### src/rtl/keypad_scan_pkg.sv
// Shared types and helpers for the 4x4 keypad scanner.
// Holds the scan state encoding and one-hot decode helpers used by the scanner and its key buffer.
package keypad_scan_pkg;

  localparam int KEY_W = 4;

  typedef enum logic [1:0] {
    SCAN     = 2'd0,
    DEBOUNCE = 2'd1,
    PRESSED  = 2'd2,
    RELEASE  = 2'd3
  } scan_state_e;

  // Highest set bit wins, but callers only pass one-hot values.
  function automatic logic [1:0] onehot4_to_idx(input logic [3:0] oh);
    logic [1:0] idx;
    idx = 2'd0;
    for (int i = 0; i < 4; i++) begin
      if (oh[i]) idx = 2'(i);
    end
    return idx;
  endfunction

  function automatic logic is_onehot4(input logic [3:0] v);
    return (v != 4'd0) && ((v & (v - 4'd1)) == 4'd0);
  endfunction

endpackage

### src/rtl/keypad_scan_key_buf.sv
// One-entry key buffer with valid/ack handshake and a sticky overrun flag.
module keypad_scan_key_buf
  import keypad_scan_pkg::*;
(
  input  logic             led_clk,
  input  logic             rstn,
  input  logic             key_event,
  input  logic [KEY_W-1:0] event_code,
  input  logic             key_ack,
  input  logic             overrun_clr,
  output logic [KEY_W-1:0] key_code,
  output logic             key_valid,
  output logic             overrun
);

  logic [KEY_W-1:0] key_code_q, key_code_d;
  logic             key_valid_q, key_valid_d;
  logic             overrun_q, overrun_d;

  // An ack on the same edge as a new event frees the slot for that event; set beats clear on overrun.
  always_comb begin
    key_code_d  = key_code_q;
    key_valid_d = key_valid_q;
    overrun_d   = overrun_q;
    if (overrun_clr) overrun_d = 1'b0;
    if (key_event) begin
      if (!key_valid_q || key_ack) begin
        key_code_d  = event_code;
        key_valid_d = 1'b1;
      end else begin
        overrun_d = 1'b1;
      end
    end else if (key_ack && key_valid_q) begin
      key_valid_d = 1'b0;
    end
  end

  always_ff @(posedge led_clk or negedge rstn) begin
    if (!rstn) begin
      key_code_q  <= '0;
      key_valid_q <= 1'b0;
      overrun_q   <= 1'b0;
    end else begin
      key_code_q  <= key_code_d;
      key_valid_q <= key_valid_d;
      overrun_q   <= overrun_d;
    end
  end

  assign key_code  = key_code_q;
  assign key_valid = key_valid_q;
  assign overrun   = overrun_q;

endmodule

### src/rtl/keypad_scan.sv
// 4x4 matrix keypad scanner: strobes rows, synchronises and debounces columns,
// and hands decoded keys to a one-entry buffer.
module keypad_scan
  import keypad_scan_pkg::*;
#(
  parameter int ROW_DWELL      = 4,
  parameter int DEBOUNCE_SCANS = 3
) (
  input  logic       led_clk,
  input  logic       rstn,
  input  logic [3:0] col_in,
  input  logic       key_ack,
  input  logic       overrun_clr,
  output logic [3:0] row_out,
  output logic [3:0] key_code,
  output logic       key_valid,
  output logic       key_down,
  output logic       overrun
);

  localparam int DWELL_W = $clog2(ROW_DWELL);
  localparam int DEB_W   = $clog2(DEBOUNCE_SCANS + 1);
  localparam logic [DWELL_W-1:0] DWELL_LAST = DWELL_W'(ROW_DWELL - 1);
  localparam logic [DEB_W-1:0]   DEB_MAX    = DEB_W'(DEBOUNCE_SCANS);

  logic [3:0]         col_meta_q, col_s_q;
  logic [DWELL_W-1:0] dwell_q, dwell_d;
  logic [3:0]         row_q, row_d;
  scan_state_e        state_q, state_d;
  logic [3:0]         cap_col_q, cap_col_d;
  logic [DEB_W-1:0]   deb_cnt_q, deb_cnt_d;
  logic               key_down_q, key_down_d;

  logic               sample;
  logic [DEB_W-1:0]   deb_inc;
  logic [3:0]         row_adv;
  logic               key_event;
  logic [KEY_W-1:0]   event_code;

  always_comb begin
    sample     = (dwell_q == DWELL_LAST);
    dwell_d    = sample ? '0 : dwell_q + DWELL_W'(1);
    deb_inc    = (deb_cnt_q == DEB_MAX) ? deb_cnt_q : deb_cnt_q + DEB_W'(1);
    row_adv    = {row_q[2:0], row_q[3]};
    event_code = {onehot4_to_idx(row_q), onehot4_to_idx(cap_col_q)};

    state_d   = state_q;
    row_d     = row_q;
    cap_col_d = cap_col_q;
    deb_cnt_d = deb_cnt_q;
    key_event = 1'b0;

    // The row stays frozen while a candidate key is being debounced, held or released.
    if (sample) begin
      case (state_q)
        SCAN: begin
          if (is_onehot4(col_s_q)) begin
            cap_col_d = col_s_q;
            deb_cnt_d = DEB_W'(1);
            state_d   = DEBOUNCE;
          end else begin
            row_d = row_adv;
          end
        end
        DEBOUNCE: begin
          if (col_s_q == cap_col_q) begin
            deb_cnt_d = deb_inc;
            if (deb_inc == DEB_MAX) begin
              state_d   = PRESSED;
              key_event = 1'b1;
            end
          end else begin
            state_d = SCAN;
            row_d   = row_adv;
          end
        end
        PRESSED: begin
          if (col_s_q == 4'd0) begin
            deb_cnt_d = DEB_W'(1);
            state_d   = RELEASE;
          end
        end
        RELEASE: begin
          if (col_s_q == 4'd0) begin
            deb_cnt_d = deb_inc;
            if (deb_inc == DEB_MAX) begin
              state_d = SCAN;
              row_d   = row_adv;
            end
          end else begin
            state_d = PRESSED;
          end
        end
      endcase
    end

    key_down_d = (state_d == PRESSED) || (state_d == RELEASE);
  end

  always_ff @(posedge led_clk or negedge rstn) begin
    if (!rstn) begin
      col_meta_q <= '0;
      col_s_q    <= '0;
      dwell_q    <= '0;
      row_q      <= 4'b0001;
      state_q    <= SCAN;
      cap_col_q  <= '0;
      deb_cnt_q  <= '0;
      key_down_q <= 1'b0;
    end else begin
      col_meta_q <= col_in;
      col_s_q    <= col_meta_q;
      dwell_q    <= dwell_d;
      row_q      <= row_d;
      state_q    <= state_d;
      cap_col_q  <= cap_col_d;
      deb_cnt_q  <= deb_cnt_d;
      key_down_q <= key_down_d;
    end
  end

  keypad_scan_key_buf u_key_buf (
    .led_clk     (led_clk),
    .rstn        (rstn),
    .key_event   (key_event),
    .event_code  (event_code),
    .key_ack     (key_ack),
    .overrun_clr (overrun_clr),
    .key_code    (key_code),
    .key_valid   (key_valid),
    .overrun     (overrun)
  );

  assign row_out  = row_q;
  assign key_down = key_down_q;

endmodule
### config.mk
export PLATFORM = asap7
export DESIGN_NAME = keypad_scan
export DESIGN_NICKNAME = d
export VERILOG_FILES = /design/src/rtl/keypad_scan_pkg.sv /design/src/rtl/keypad_scan_key_buf.sv /design/src/rtl/keypad_scan.sv
export SDC_FILE = /design/constraint.sdc
export NUM_CORES = 1
export LEC_CHECK = 0
export BUFFER_PORTS_ARGS = -buffer_cell BUFx3_ASAP7_75t_R
export CORE_MARGIN = 1
export CORE_UTILIZATION = 50
export CORNER = WC
export CTS_BUF_LIST = BUFx8_ASAP7_75t_R
export DETAILED_ROUTE_END_ITERATION = 8
export GPL_TIMING_DRIVEN = 0
export HOLD_SLACK_MARGIN = 15.0
export MAX_ROUTING_LAYER = M5
export PLACE_DENSITY = 0.74
export REMOVE_ABC_BUFFERS = 1
export SETUP_SLACK_MARGIN = 30.0
export SYNTH_ARGS = -nofsm -noshare
export SYNTH_HDL_FRONTEND = slang
export SYNTH_SLANG_ARGS = --single-unit
### constraint.sdc
# times in ps, capacitances in fF
create_clock -name led_clk -period 430 [get_ports led_clk]
set_input_delay 64.5 -clock led_clk [delete_from_list [all_inputs] [get_ports led_clk]]
set_output_delay 64.5 -clock led_clk [all_outputs]
set_load 5 [all_outputs]
# Yosys cells after proc, flatten, opt, wreduce, memory -nomap -nowiden

Index checks and enable logic that the tools add are counted.

Register bits after elaboration: 29
Input bits: 8
Output and inout port bits: 11
Logic and storage cells: 84

$add $sub $neg: 3
Eq/ne operators: 17
Mux-type cells: 36
Bitwise operators: 1
Reductions and logical operators: 16

Operators with widths:

| cell                  | number |
|---|---|
| $mux W2               | 17 |
| $mux W4               | 4 |
| $pmux W2 S4           | 2 |
| $eq A2 B2 Y1 const B  | 7 |
| $ne A2 B2 Y1 const B  | 7 |
| $mux W1               | 12 |
| $pmux W4 S3           | 1 |
| $logic_not A4 Y1      | 2 |
| $reduce_and A6 Y1     | 1 |
| $reduce_and A5 Y1     | 1 |
| $add A2 B1 Y2 const B | 2 |
| $and A4 B4 Y4         | 1 |
| $eq A4 B4 Y1          | 1 |
| $reduce_and A2 Y1     | 2 |
| $reduce_bool A4 Y1    | 1 |
| $sub A4 B1 Y4 const B | 1 |
| $reduce_and A3 Y1     | 1 |
| $reduce_bool A3 Y1    | 1 |
| $eq A2 B1 Y1 const B  | 1 |
| $logic_and A1 B1 Y1   | 2 |
| $logic_not A2 Y1      | 1 |
| $logic_or A1 B1 Y1    | 2 |
| $ne A2 B1 Y1 const B  | 1 |
| $reduce_bool A2 Y1    | 1 |
| $logic_not A1 Y1      | 1 |

# Depth between registers and ports, before layout

Gate-level depths: netlist of the first run.

Depth after elaboration: 9
Gate-level depth with buffers: 6
Gate-level depth less buffers: 5

# By module

From an unflattened synthesis of the first run, not the netlist that was laid out.

Cells, all modules: 130
Area total of the unflattened synthesis: 19.873 um2

By module, submodules not included:

| module              | instances | cells each | area each (um2) | sequential area each (um2) |
|---|---|---|---|---|
| keypad_scan         | 1         | 104        | 15.951          | 8.340 |
| keypad_scan_key_buf | 1         | 26         | 3.922           | 2.274 |

# Worst setup path after synthesis of the first run

Ideal clock, no wire load.

Path kind: reg2reg
Start: reg col_s_q[0]
End: reg row_q[3], in the netlist row_out[3]
Setup time: 40.3 ps
Data arrival time: 378.0 ps
Data required time: 389.7 ps
Path slack: 11.6 ps
Stages on the path, launching flop included: 7
Buffers on the path: 1
Period minus slack after synthesis: 418.4 ps
Cells stage by stage: DFFASRHQNx1 > XOR2x2 > AND3x2 > OA31x2 > OR5x1 > BUFx6f > AOI22x1

Longest elaborated chain between the ends: 6
Elaborated cells on any way between the ends: 11
Classes of those cells: add/sub: 1; eq/ne: 4; bitwise: 1; reduce/logical: 5

RTL lines:

| what                                 | line                  | source |
|---|---|---|
| from (decl)                          | keypad_scan.sv:26     | `logic [3:0] col_meta_q, col_s_q;` |
| from (signal assigned)               | keypad_scan.sv:112    | `col_s_q <= col_meta_q;` |
| $sub A4 B1 Y4                        | keypad_scan_pkg.sv:25 | `return (v != 4'd0) && ((v & (v - 4'd1)) == 4'd0);` |
| $and A4 B4 Y4                        | keypad_scan_pkg.sv:25 |  |
| $logic_not A4 Y1                     | keypad_scan_pkg.sv:25 |  |
| $logic_and A1 B1 Y1                  | keypad_scan_pkg.sv:25 |  |
| $ne A2 B2 Y1 (no source line)        | n/a                   |  |
| $reduce_and A6 Y1 (no source line) * | n/a                   |  |
| to (signal assigned)                 | keypad_scan.sv:114    | `row_q <= row_d;` |
| to (decl)                            | keypad_scan.sv:28     | `logic [3:0] row_q, row_d;` |

Every way passes the cells marked *; elsewhere a longest branch is shown, timed or not.
A chain may end at the register's enable or synchronous reset.

# Worst setup path after layout of the first run

Start: reg col_s_q[0]
End: reg row_q[0], in the netlist row_out[0]

Same word-level chain as after synthesis.

==> impl_results.md, run 1 <==
- Die width: 8.25 um
- Top_reg_cell synth: DFFASRHQNx1
- Worst reg2reg path depth: 6
- WP data required: 463 ps
- Fmax: 2340 MHz
- Std-Cell Rows: 22
- Max-capacitance violation count: 0
- Worst path cell trace: BUFx3 > XOR2x2 > AND3x2 > OA31x2 > OR5x1 > AOI22x1
- Die span in y: 8.25 um
- Max Root-Sink Buffers: 2
- Worst-Skew Late Latency: 66 ps
- Final hold vios: 0
- Placement Setup Slack: -9.85 ps
- Syn avg cell area: 0.160 sq um
- Pins Over Slew Limit: 0
- CTS H-tree lvls: 1
- Synth Cell Area: 19.5 sq um
- Arrival @ worst endpoint: 461 ps
- Vias per Instance: 5.61
- ANT cells: 0
- CTS tree: built
- CP max-delay cell: DFFASRHQNx1
- Area of the multi-input gates: 7.83 sq um
- Maximum fanout along the worst path: 4
- Tcrit/Tclk final: 99.4%
- PwrDens: 6230 nW/um^2
- Wire length after detailed routing: 308 um
- Fin crit period: 428 ps
- Vias: 1297
- Initial core utilization: 53.0%
- Core area: 36.9 sq um
- Layout Skew: 3.41 ps
- # setup viols final: 0
- Layout cell share with drive strength beyond 1: 34.8%
- Biggest cell delay along the critical path: 105 ps
- WL/cell: 1.33 um
- Residual DRC count: 0
- Crit path from: col_s_q[0]$_DFF_PN0_
- Num CTS Buffers: 3
- Share of the synthesized area in the top cell type: 54.3%
- Hold Path Stages: 2
- Worst hold path class: in2reg
- Gr ovfl total: 0
- #FFs+latches synth: 28
- Detailed Place HPWL: 223 um
- DR WL M4: 22 um
- DR pass1 iterations: 2
- Pin count of the biggest net entering global routing: 29
- M3 wire length: 161 um
- Reg2Reg Launch Point: col_s_q[0]$_DFF_PN0_
- Asr flop ratio synth: 100%
- Sequential Area: 10.6 sq um
- RSZ-0062 raised after global routing: true
- Crit path capture type: flop
- Root Driver: BUFx8
- Peak VDD IR: 0.00251 V
- Port bufs: 18
- M2 wire length: 116 um
- Global-route wire length before repair: 537 um
- Mapped Cells: 122
- Slew @ Worst Pin: 138 ps
- Gr usage total: 8.03%
- Iter 0 DRT Violations: 12
- Area Overhead vs Synth: 30.6%
- Clk slew on worst S/H paths: 27 ps
- Synth Warn #: 1
- Final setup margin: 2.42 ps
- Top post-synthesis cells by area: DFFASRHQNx1 54%, AOI21x1 6.6%, INVx1 4.7%
- Commonest cells post-synth: 28 x DFFASRHQNx1, 21 x INVx1, 11 x AOI21x1, 8 x AND3x1
- Fill cells: 195
- Hold Slack: 21.0 ps
- Placer's final routability congestion estimate: 0.532
- Reg2reg end: row_out[0]$_DFFE_PN1P_
- Finished Core Util: 69.2%
- Startpoint Class: flop
- Power Total: 0.159 mW
- Slew headroom: 56.9%
- Die area: 68.1 sq um
- Most frequent cell after synthesis: DFFASRHQNx1
- Worst setup endpoint: row_out[0]$_DFFE_PN1P_
- Leading area contributor after synthesis: DFFASRHQNx1
- Lkg Pwr: 261 nW
- CP Class: reg2reg
- # nets final: 196
- Outcome: finished clean
- I/O Pins: 19
- Setup_tns: 0 ps
- Synth cell types: 25
- Vias in the first global route: 1237
- Sequential area share after synthesis: 54.3%
- Internal reg-to-reg setup slack: 2 ps
- Routed Antenna Nets: 0
- Clock net sink count: 28
## worst min-delay path by stage
stage,start,end,slack [ps]
floorplan,rstn,row_out[0]$_DFFE_PN1P_,22
global placement,col_meta_q[1]$_DFF_PN0_,col_s_q[1]$_DFF_PN0_,68
detailed placement,col_meta_q[1]$_DFF_PN0_,col_s_q[1]$_DFF_PN0_,68
CTS,col_in[2],col_meta_q[2]$_DFF_PN0_,21
global route,col_in[0],col_meta_q[0]$_DFF_PN0_,20
finish,col_in[0],col_meta_q[0]$_DFF_PN0_,21
## cell families after synthesis
logic type / count (synthesis) / synth area share, %
other: 1 / 0.224
xor gates and xnor gates: 6 / 4.93
DFF: 28 / 54.3
AOI/OAI and AO/OA: 29 / 18.1
and+or+nand+nor: 35 / 16.6
buffers and inverters: 23 / 5.90
## sequential cells by signal, summed over array words and instances, names as in the netlist
register and flops:
dwell_q 2, u_key_buf.key_valid 1, key_down 1, u_key_buf.overrun 1, u_key_buf.key_code 4, col_meta_q 4, row_out 4, deb_cnt_q 2
col_s_q 4, state_q 1, cap_col_q 4
## layout make-up
cell class                 instances  share of cell area [%]
timing repair buffer              36                    11.5
multi-input combinational         70                    30.7
clock buffer                       4                    2.74
inverter                          21                    3.60
tie                               28                    4.80
tap                               44                    5.03
sequential                        28                    41.6
## power breakdown
| part | switching (mW) | internal [mW] | leakage [nW] | total [mW] |
|---|---|---|---|---|
| clock network | 0.0175 | 0.0247 | 13.2 | 0.0423 |
| registers | 0.00861 | 0.0634 | 71.1 | 0.0721 |
| logic | 0.0239 | 0.0206 | 176 | 0.0447 |
## stage by stage
stage / std cells / cell area (sq um)
floorplan: 147 / 20.5
global placement: 209 / 23.3
detailed placement: 209 / 23.3
CTS: 230 / 25.4
global route: 231 / 25.5
finish: 231 / 25.5
## timing repair
item,in CTS,in global routing
setup buffers,11,1
hold buffers,6,0
pin swaps,4,2
hold endpoints to repair,32,0
gates cloned,0,0
endpoints found under the setup margin,4,10
gates resized for setup,1,1
## placed cells by master, fill, tap and decap left out, drive strengths merged
master,instances
NOR2,4
AOI21,11
OA211,3
DFFASRHQN,28
XNOR2,4
OA31,1
OAI22,1
AND4,6
OR2,1
OAI21,1
OR5,2
XOR2,2
AO21,2
NAND2,5
INV,21
OR3,1
AND2,6
TIEHI,28
BUF,40
OA22,1
OA21,5
AND3,10
AOI22,4
## metal layers
metal,track usage [%],vias up,share of wire (%)
M7,-,-,0
M6,-,0,0
M5,2.00,0,2.6
M4,1.90,9,7.1
M3,13.1,59,52
M2,12.9,718,38
M1,-,511,-
## worst max-delay path: cells and delay by family (launching register included)
kind	cells	cell delay, ps
simple gates	2	132
flops	1	105
compound gates	2	71
buf+inv	1	44
xor+xnor	1	40
(Power assumes the default switching activity.)
==> run 2, diff against run 1 <==
--- a/config.mk
+++ b/config.mk
@@ -5,16 +5,16 @@
 export SDC_FILE = /design/constraint.sdc
 export NUM_CORES = 1
 export LEC_CHECK = 0
-export BUFFER_PORTS_ARGS = -buffer_cell BUFx3_ASAP7_75t_R
 export CORE_MARGIN = 1
 export CORE_UTILIZATION = 50
 export CORNER = WC
 export CTS_BUF_LIST = BUFx8_ASAP7_75t_R
 export DETAILED_ROUTE_END_ITERATION = 8
+export DONT_BUFFER_PORTS = 1
 export GPL_TIMING_DRIVEN = 0
 export HOLD_SLACK_MARGIN = 15.0
 export MAX_ROUTING_LAYER = M5
-export PLACE_DENSITY = 0.74
+export PLACE_DENSITY = 0.69
 export REMOVE_ABC_BUFFERS = 1
 export SETUP_SLACK_MARGIN = 30.0
 export SYNTH_ARGS = -nofsm -noshare
==> impl_results.md, run 2 (synthesis results as in run 1) <==
- Outcome: finished clean
- Worst-Skew Late Latency: 66 ps (about the same)
- Die area: 68.1 sq um (unchanged)
- PwrDens: 6030 nW/um^2 (-3.3%)
- Clock net sink count: 28 (unchanged)
- Pin count of the biggest net entering global routing: 29 (unchanged)
- Core area: 36.9 sq um (unchanged)
- Crit path capture type: flop
- Startpoint Class: flop
- DR pass1 iterations: 2 (unchanged)
- CTS tree: built
- Vias per Instance: 5.66 (+0.82%)
- Slew headroom: 43.1% (-14 points)
- Maximum fanout along the worst path: 4 (unchanged)
- CTS H-tree lvls: 1 (unchanged)
- Detailed Place HPWL: 217 um (-2.7%)
- M2 wire length: 114 um (-1.7%)
- Layout Skew: 3.55 ps (+0.136 ps)
- Vias in the first global route: 1155 (-6.6%)
- Iter 0 DRT Violations: 5 (-7)
- Slew @ Worst Pin: 182 ps (+44.0 ps)
- GR Layer Usage M4: 2.40% (+0.49 points)
- Final hold vios: 0 (unchanged)
- Area Overhead vs Synth: 25.2%
- Most frequent cells in the layout: 28 x DFFASRHQNx1, 28 x TIEHIx1, 21 x INVx1, 21 x BUFx2, 11 x AOI21x1
- Finished Layout Cells: 221 (-4.3%)
- Tcrit/Tclk final: 95.0% (-4.5 points)
- Max-capacitance violation count: 0 (unchanged)
- # nets final: 186 (-5.1%)
- Gr ovfl total: 0 (unchanged)
- Fmax: 2450 MHz (+4.7%)
- Peak VDD IR: 0.00214 V (-15%)
- # setup viols final: 0 (unchanged)
- Hold Slack: 22.5 ps (+1.47 ps)
- Max Root-Sink Buffers: 2 (unchanged)
- Num CTS Buffers: 3 (unchanged)
- Final setup margin: 21.7 ps (+19.3 ps)
- Worst hold path class: in2reg
- Die width: 8.25 um (unchanged)
- DR WL M4: 28 um (+27%)
- WL/cell: 1.40 um (+4.9%)
- Vias: 1251 (-3.5%)
- Worst path cell trace: XOR2x2 > AND3x2 > OA31x2 > OR5x1 > AOI22x1
- Fin crit period: 408 ps (-19.3 ps)
- Placed insts: 191 (-8.6%)
- Gr usage total: 7.81% (-0.21 points)
- Clk slew on worst S/H paths: 27 ps (about the same)
- Global-route wire length before repair: 505 um (-6.0%)
- Std-Cell Rows: 22 (unchanged)
- WP data required: 463 ps (about the same)
- I/O Pins: 19 (unchanged)
- Finished Core Util: 66.3% (-2.8 points)
- GRT M3 Usage: 12.8% (-0.33 points)
- Routed Antenna Nets: 0 (unchanged)
- Initial core utilization: 53.0% (unchanged)
- Placement Setup Slack: -10.7 ps (-0.873 ps)
- Setup_tns: 0 ps (unchanged)
- ANT cells: 0 (unchanged)
- Port bufs: 0 (-18)
- Layout cell share with drive strength beyond 1: 32.2% (-2.6 points)
- RSZ-0062 raised after global routing: true
- Lkg Pwr: 237 nW (-8.9%)
- Busiest layer in global routing: M3
- Arrival @ worst endpoint: 441 ps (-20 ps)
- CP Class: reg2reg
- Power Total: 0.147 mW (-7.3%)
- Biggest cell delay along the critical path: 113 ps (+8 ps)
- Residual DRC count: 0 (unchanged)
- Root Driver: BUFx8
- Pins Over Slew Limit: 0 (unchanged)
- Placed cell area: 21.8 sq um (-6.7%)
- Wire length after detailed routing: 309 um (+0.32%)
- M2 GRT Util: 11.6% (-1.3 points)
- Placer's final routability congestion estimate: 0.515 (-3.3%)
- CP max-delay cell: DFFASRHQNx1
- M3 wire length: 157 um (-2.5%)
- Fin area: 24.5 sq um (-4.1%)
- Die span in y: 8.25 um (unchanged)
-- run 2: what timing repair did --
action                                  4_1_cts  5_1_grt
endpoints found under the setup margin        4        4
cloned                                        0        0
setup buffers                                12        2
resized for setup                             3        0
hold buffers                                 12        0
pin swaps                                     8        2
hold endpoints to repair                     34        0
-- run 2: layer usage --
| layer | vias up | share of wire, % |
|---|---|---|
| M7 | - | 0 |
| M2 | 694 | 37 |
| M5 | 0 | 2.9 |
| M6 | 0 | 0 |
| M4 | 13 | 9.1 |
| M3 | 53 | 51 |
| M1 | 491 | - |
-- run 2: area by class of cell --
type | count | area, sq um
multi-input cells | 70 | 7.86
inverters | 21 | 0.919
well taps | 44 | 1.28
fillers | 188 | 12.4
flip-flops and latches | 28 | 10.6
repair buffers | 26 | 1.97
clock buffers | 3 | 0.525
clock inverters | 1 | 0.0729
tie cells | 28 | 1.22
-- run 2: path summary, 6_finish.rpt --
| kind | startpoint | endpoint | slack, ps | cells past startpoint |
|---|---|---|---|---|
| min | col_in[0] | col_meta_q[0]$_DFF_PN0_ | 22 | 2 |
| max | col_s_q[2]$_DFF_PN0_ | row_out[1]$_DFFE_PN0P_ | 22 | 5 |
| min in group asynchronous | rstn | col_s_q[2]$_DFF_PN0_ | 30 | 1 |
| min reg2reg | col_meta_q[2]$_DFF_PN0_ | col_s_q[2]$_DFF_PN0_ | 66 | 1 |
| max reg2reg | col_s_q[2]$_DFF_PN0_ | row_out[1]$_DFFE_PN0P_ | 22 | 5 |
| max in group asynchronous | rstn | row_out[0]$_DFFE_PN1P_ | 317 | 1 |
-- run 2: report_power, final --
group / internal, mW / switching, mW
Combinational: 0.0149 / 0.0221
Clock: 0.0194 / 0.0182
Sequential: 0.0634 / 0.00922
Total: 0.0977 / 0.0495
-- run 2: critical path, delay by kind of cell (launching register included) --
kind	cells	cell delay, ps
XOR/XNOR	1	54
flip-flops	1	113
AND/OR/NAND/NOR	2	134
AO/OA/AOI/OAI	2	72
==> run 3, diff against run 2 <==
--- a/config.mk
+++ b/config.mk
@@ -11,7 +11,6 @@
 export CTS_BUF_LIST = BUFx8_ASAP7_75t_R
 export DETAILED_ROUTE_END_ITERATION = 8
 export DONT_BUFFER_PORTS = 1
-export GPL_TIMING_DRIVEN = 0
 export HOLD_SLACK_MARGIN = 15.0
 export MAX_ROUTING_LAYER = M5
 export PLACE_DENSITY = 0.69
==> constraint.sdc (replaced) <==
# times in ps, capacitances in fF
create_clock -name led_clk -period 430 [get_ports led_clk]
set_input_delay 21.5 -clock led_clk [delete_from_list [all_inputs] [get_ports led_clk]]
set_output_delay 21.5 -clock led_clk [all_outputs]
set_load 5 [all_outputs]
==> impl_results.md, run 3 (synthesis results as in run 1) <==
- Reg2Reg Launch Point: col_s_q[0]$_DFF_PN0_
- Layout Skew: 3.15 ps (-0.396 ps)
- Port bufs: 0 (unchanged)
- Fin crit period: 409 ps (+0.566 ps)
- Fmax: 2450 MHz (-0.14%)
- Initial core utilization: 53.0% (unchanged)
- Most frequent cells in the layout: 42 x BUFx2, 28 x DFFASRHQNx1, 28 x TIEHIx1
- Vias in the first global route: 1293 (+12%)
- Std-Cell Rows: 22 (unchanged)
- Internal reg-to-reg setup slack: 21 ps (about the same)
- Slew @ Worst Pin: 108 ps (-74.0 ps)
- Routed Antenna Nets: 0 (unchanged)
- Placement Setup Slack: 15.7 ps (+26.5 ps)
- PwrDens: 5950 nW/um^2 (-1.3%)
- Global-route wire length before repair: 556 um (+10%)
- Gr usage total: 8.47% (+0.66 points)
- Crit path from: col_s_q[0]$_DFF_PN0_
- Power Total: 0.154 mW (+4.5%)
- Residual DRC count: 0 (unchanged)
- CP Class: reg2reg
- I/O Pins: 19 (unchanged)
- Core area: 36.9 sq um (unchanged)
- Hold Slack: 18.8 ps (-3.65 ps)
- Layout cell share with drive strength beyond 1: 39.2% (+7.0 points)
- Maximum fanout along the worst path: 4 (unchanged)
- Fin area: 25.9 sq um (+5.9%)
- Lkg Pwr: 257 nW (+8.4%)
- DR pass1 iterations: 3 (+1)
- CTS tree: built
- Max Root-Sink Buffers: 2 (unchanged)
- Worst-Skew Late Latency: 65 ps (about the same)
- Setup_tns: 0 ps (unchanged)
- Worst hold path class: in2reg
- WP data required: 462 ps (about the same)
- # setup viols final: 0 (unchanged)
- Vias: 1293 (+3.4%)
- Slew headroom: 66.2% (+23 points)
- Outcome: finished clean
- HP Start: key_ack
- ANT cells: 0 (unchanged)
- Wire length after detailed routing: 325 um (+5.2%)
- WL/cell: 1.37 um (-2.3%)
- Final setup margin: 21.1 ps (-0.566 ps)
- # nets final: 203 (+9.1%)
- Root Driver: BUFx8
- Commonest non-fill, non-tap cell in the layout: BUFx2
- Die span in y: 8.25 um (unchanged)
- Startpoint Class: flop
- RSZ-0062 raised after global routing: true
- Gr ovfl total: 0 (unchanged)
- Area Overhead vs Synth: 32.6%
- Clock net sink count: 28 (unchanged)
- Placer's final routability congestion estimate: 0.536 (+4.2%)
- Placed cell area: 22.6 sq um (+4.0%)
- Die area: 68.1 sq um (unchanged)
- CTS H-tree lvls: 1 (unchanged)
- Pin count of the biggest net entering global routing: 17 (-41%)
- Crit path capture type: flop
- Clk slew on worst S/H paths: 26 ps (about the same)
- Die width: 8.25 um (unchanged)
- Max-capacitance violation count: 0 (unchanged)
- Peak VDD IR: 0.00236 V (+10%)
- Pins Over Slew Limit: 0 (unchanged)
- Vias per Instance: 5.43 (-4.0%)
- Num CTS Buffers: 3 (unchanged)
- Arrival @ worst endpoint: 441 ps (about the same)
- Final hold vios: 0 (unchanged)
- Detailed Place HPWL: 241 um (+11%)
- Tcrit/Tclk final: 95.1% (+0.13 points)
- Iter 0 DRT Violations: 11 (+6)
==> run 3: cell type report <==
cell class                 instances  area [sq um]
tie                               28          1.22
inverter                          21         0.919
clock buffer                       4         0.700
timing repair buffer              43          3.15
fill                             186          11.0
multi-input combinational         70          8.02
sequential                        28          10.6
tap                               44          1.28
==> run 3: through the flow <==
stage / std cells / utilization, %
CTS: 236 / 69.5
finish: 238 / 70.2
global placement: 203 / 61.4
floorplan: 147 / -
detailed placement: 203 / 61.4
global route: 238 / 70.2
==> run 3: repair_timing <==
item | CTS | global route
gates resized for setup | 3 | 3
hold buffers | 27 | 0
pin swaps | 7 | 2
setup endpoints to repair | 5 | 11
setup buffers | 2 | 2
endpoints found under the hold margin | 34 | 0
==> run 3: final timing paths <==
kind	endpoint	cells past startpoint
hold / removal	u_key_buf.key_valid$_DFFE_PN0P_	4
max in group asynchronous	u_key_buf.key_code[0]$_DFFE_PN0P_	5
setup / recovery	row_out[0]$_DFFE_PN1P_	5
hold reg to reg	col_s_q[2]$_DFF_PN0_	1
min in group asynchronous	col_s_q[1]$_DFF_PN0_	4
setup reg to reg	row_out[0]$_DFFE_PN1P_	5
==> run 3: power by group <==
| part | leakage [nW] | internal (mW) | switching, mW |
|---|---|---|---|
| logic | 173 | 0.0167 | 0.0231 |
| clock network | 13.2 | 0.0247 | 0.0170 |
| registers | 71.1 | 0.0634 | 0.00892 |
| total | 257 | 0.105 | 0.0490 |
==> run 3: worst max-delay path: stages, from the launching register on <==
cell and delay (ps):
DFFASRHQNx1 113, XOR2x2 56, AND3x2 33, OA31x2 38, OR5x1 102, AOI22x1 33
==> run 3: metal layers <==
layer	up-vias	global-route usage [%]	routed length (um)
M1	525	-	-
M2	706	13.0	116
M3	52	14.6	176
M4	10	1.84	26
M5	0	2.00	6
M6	0	-	0
M7	-	-	0
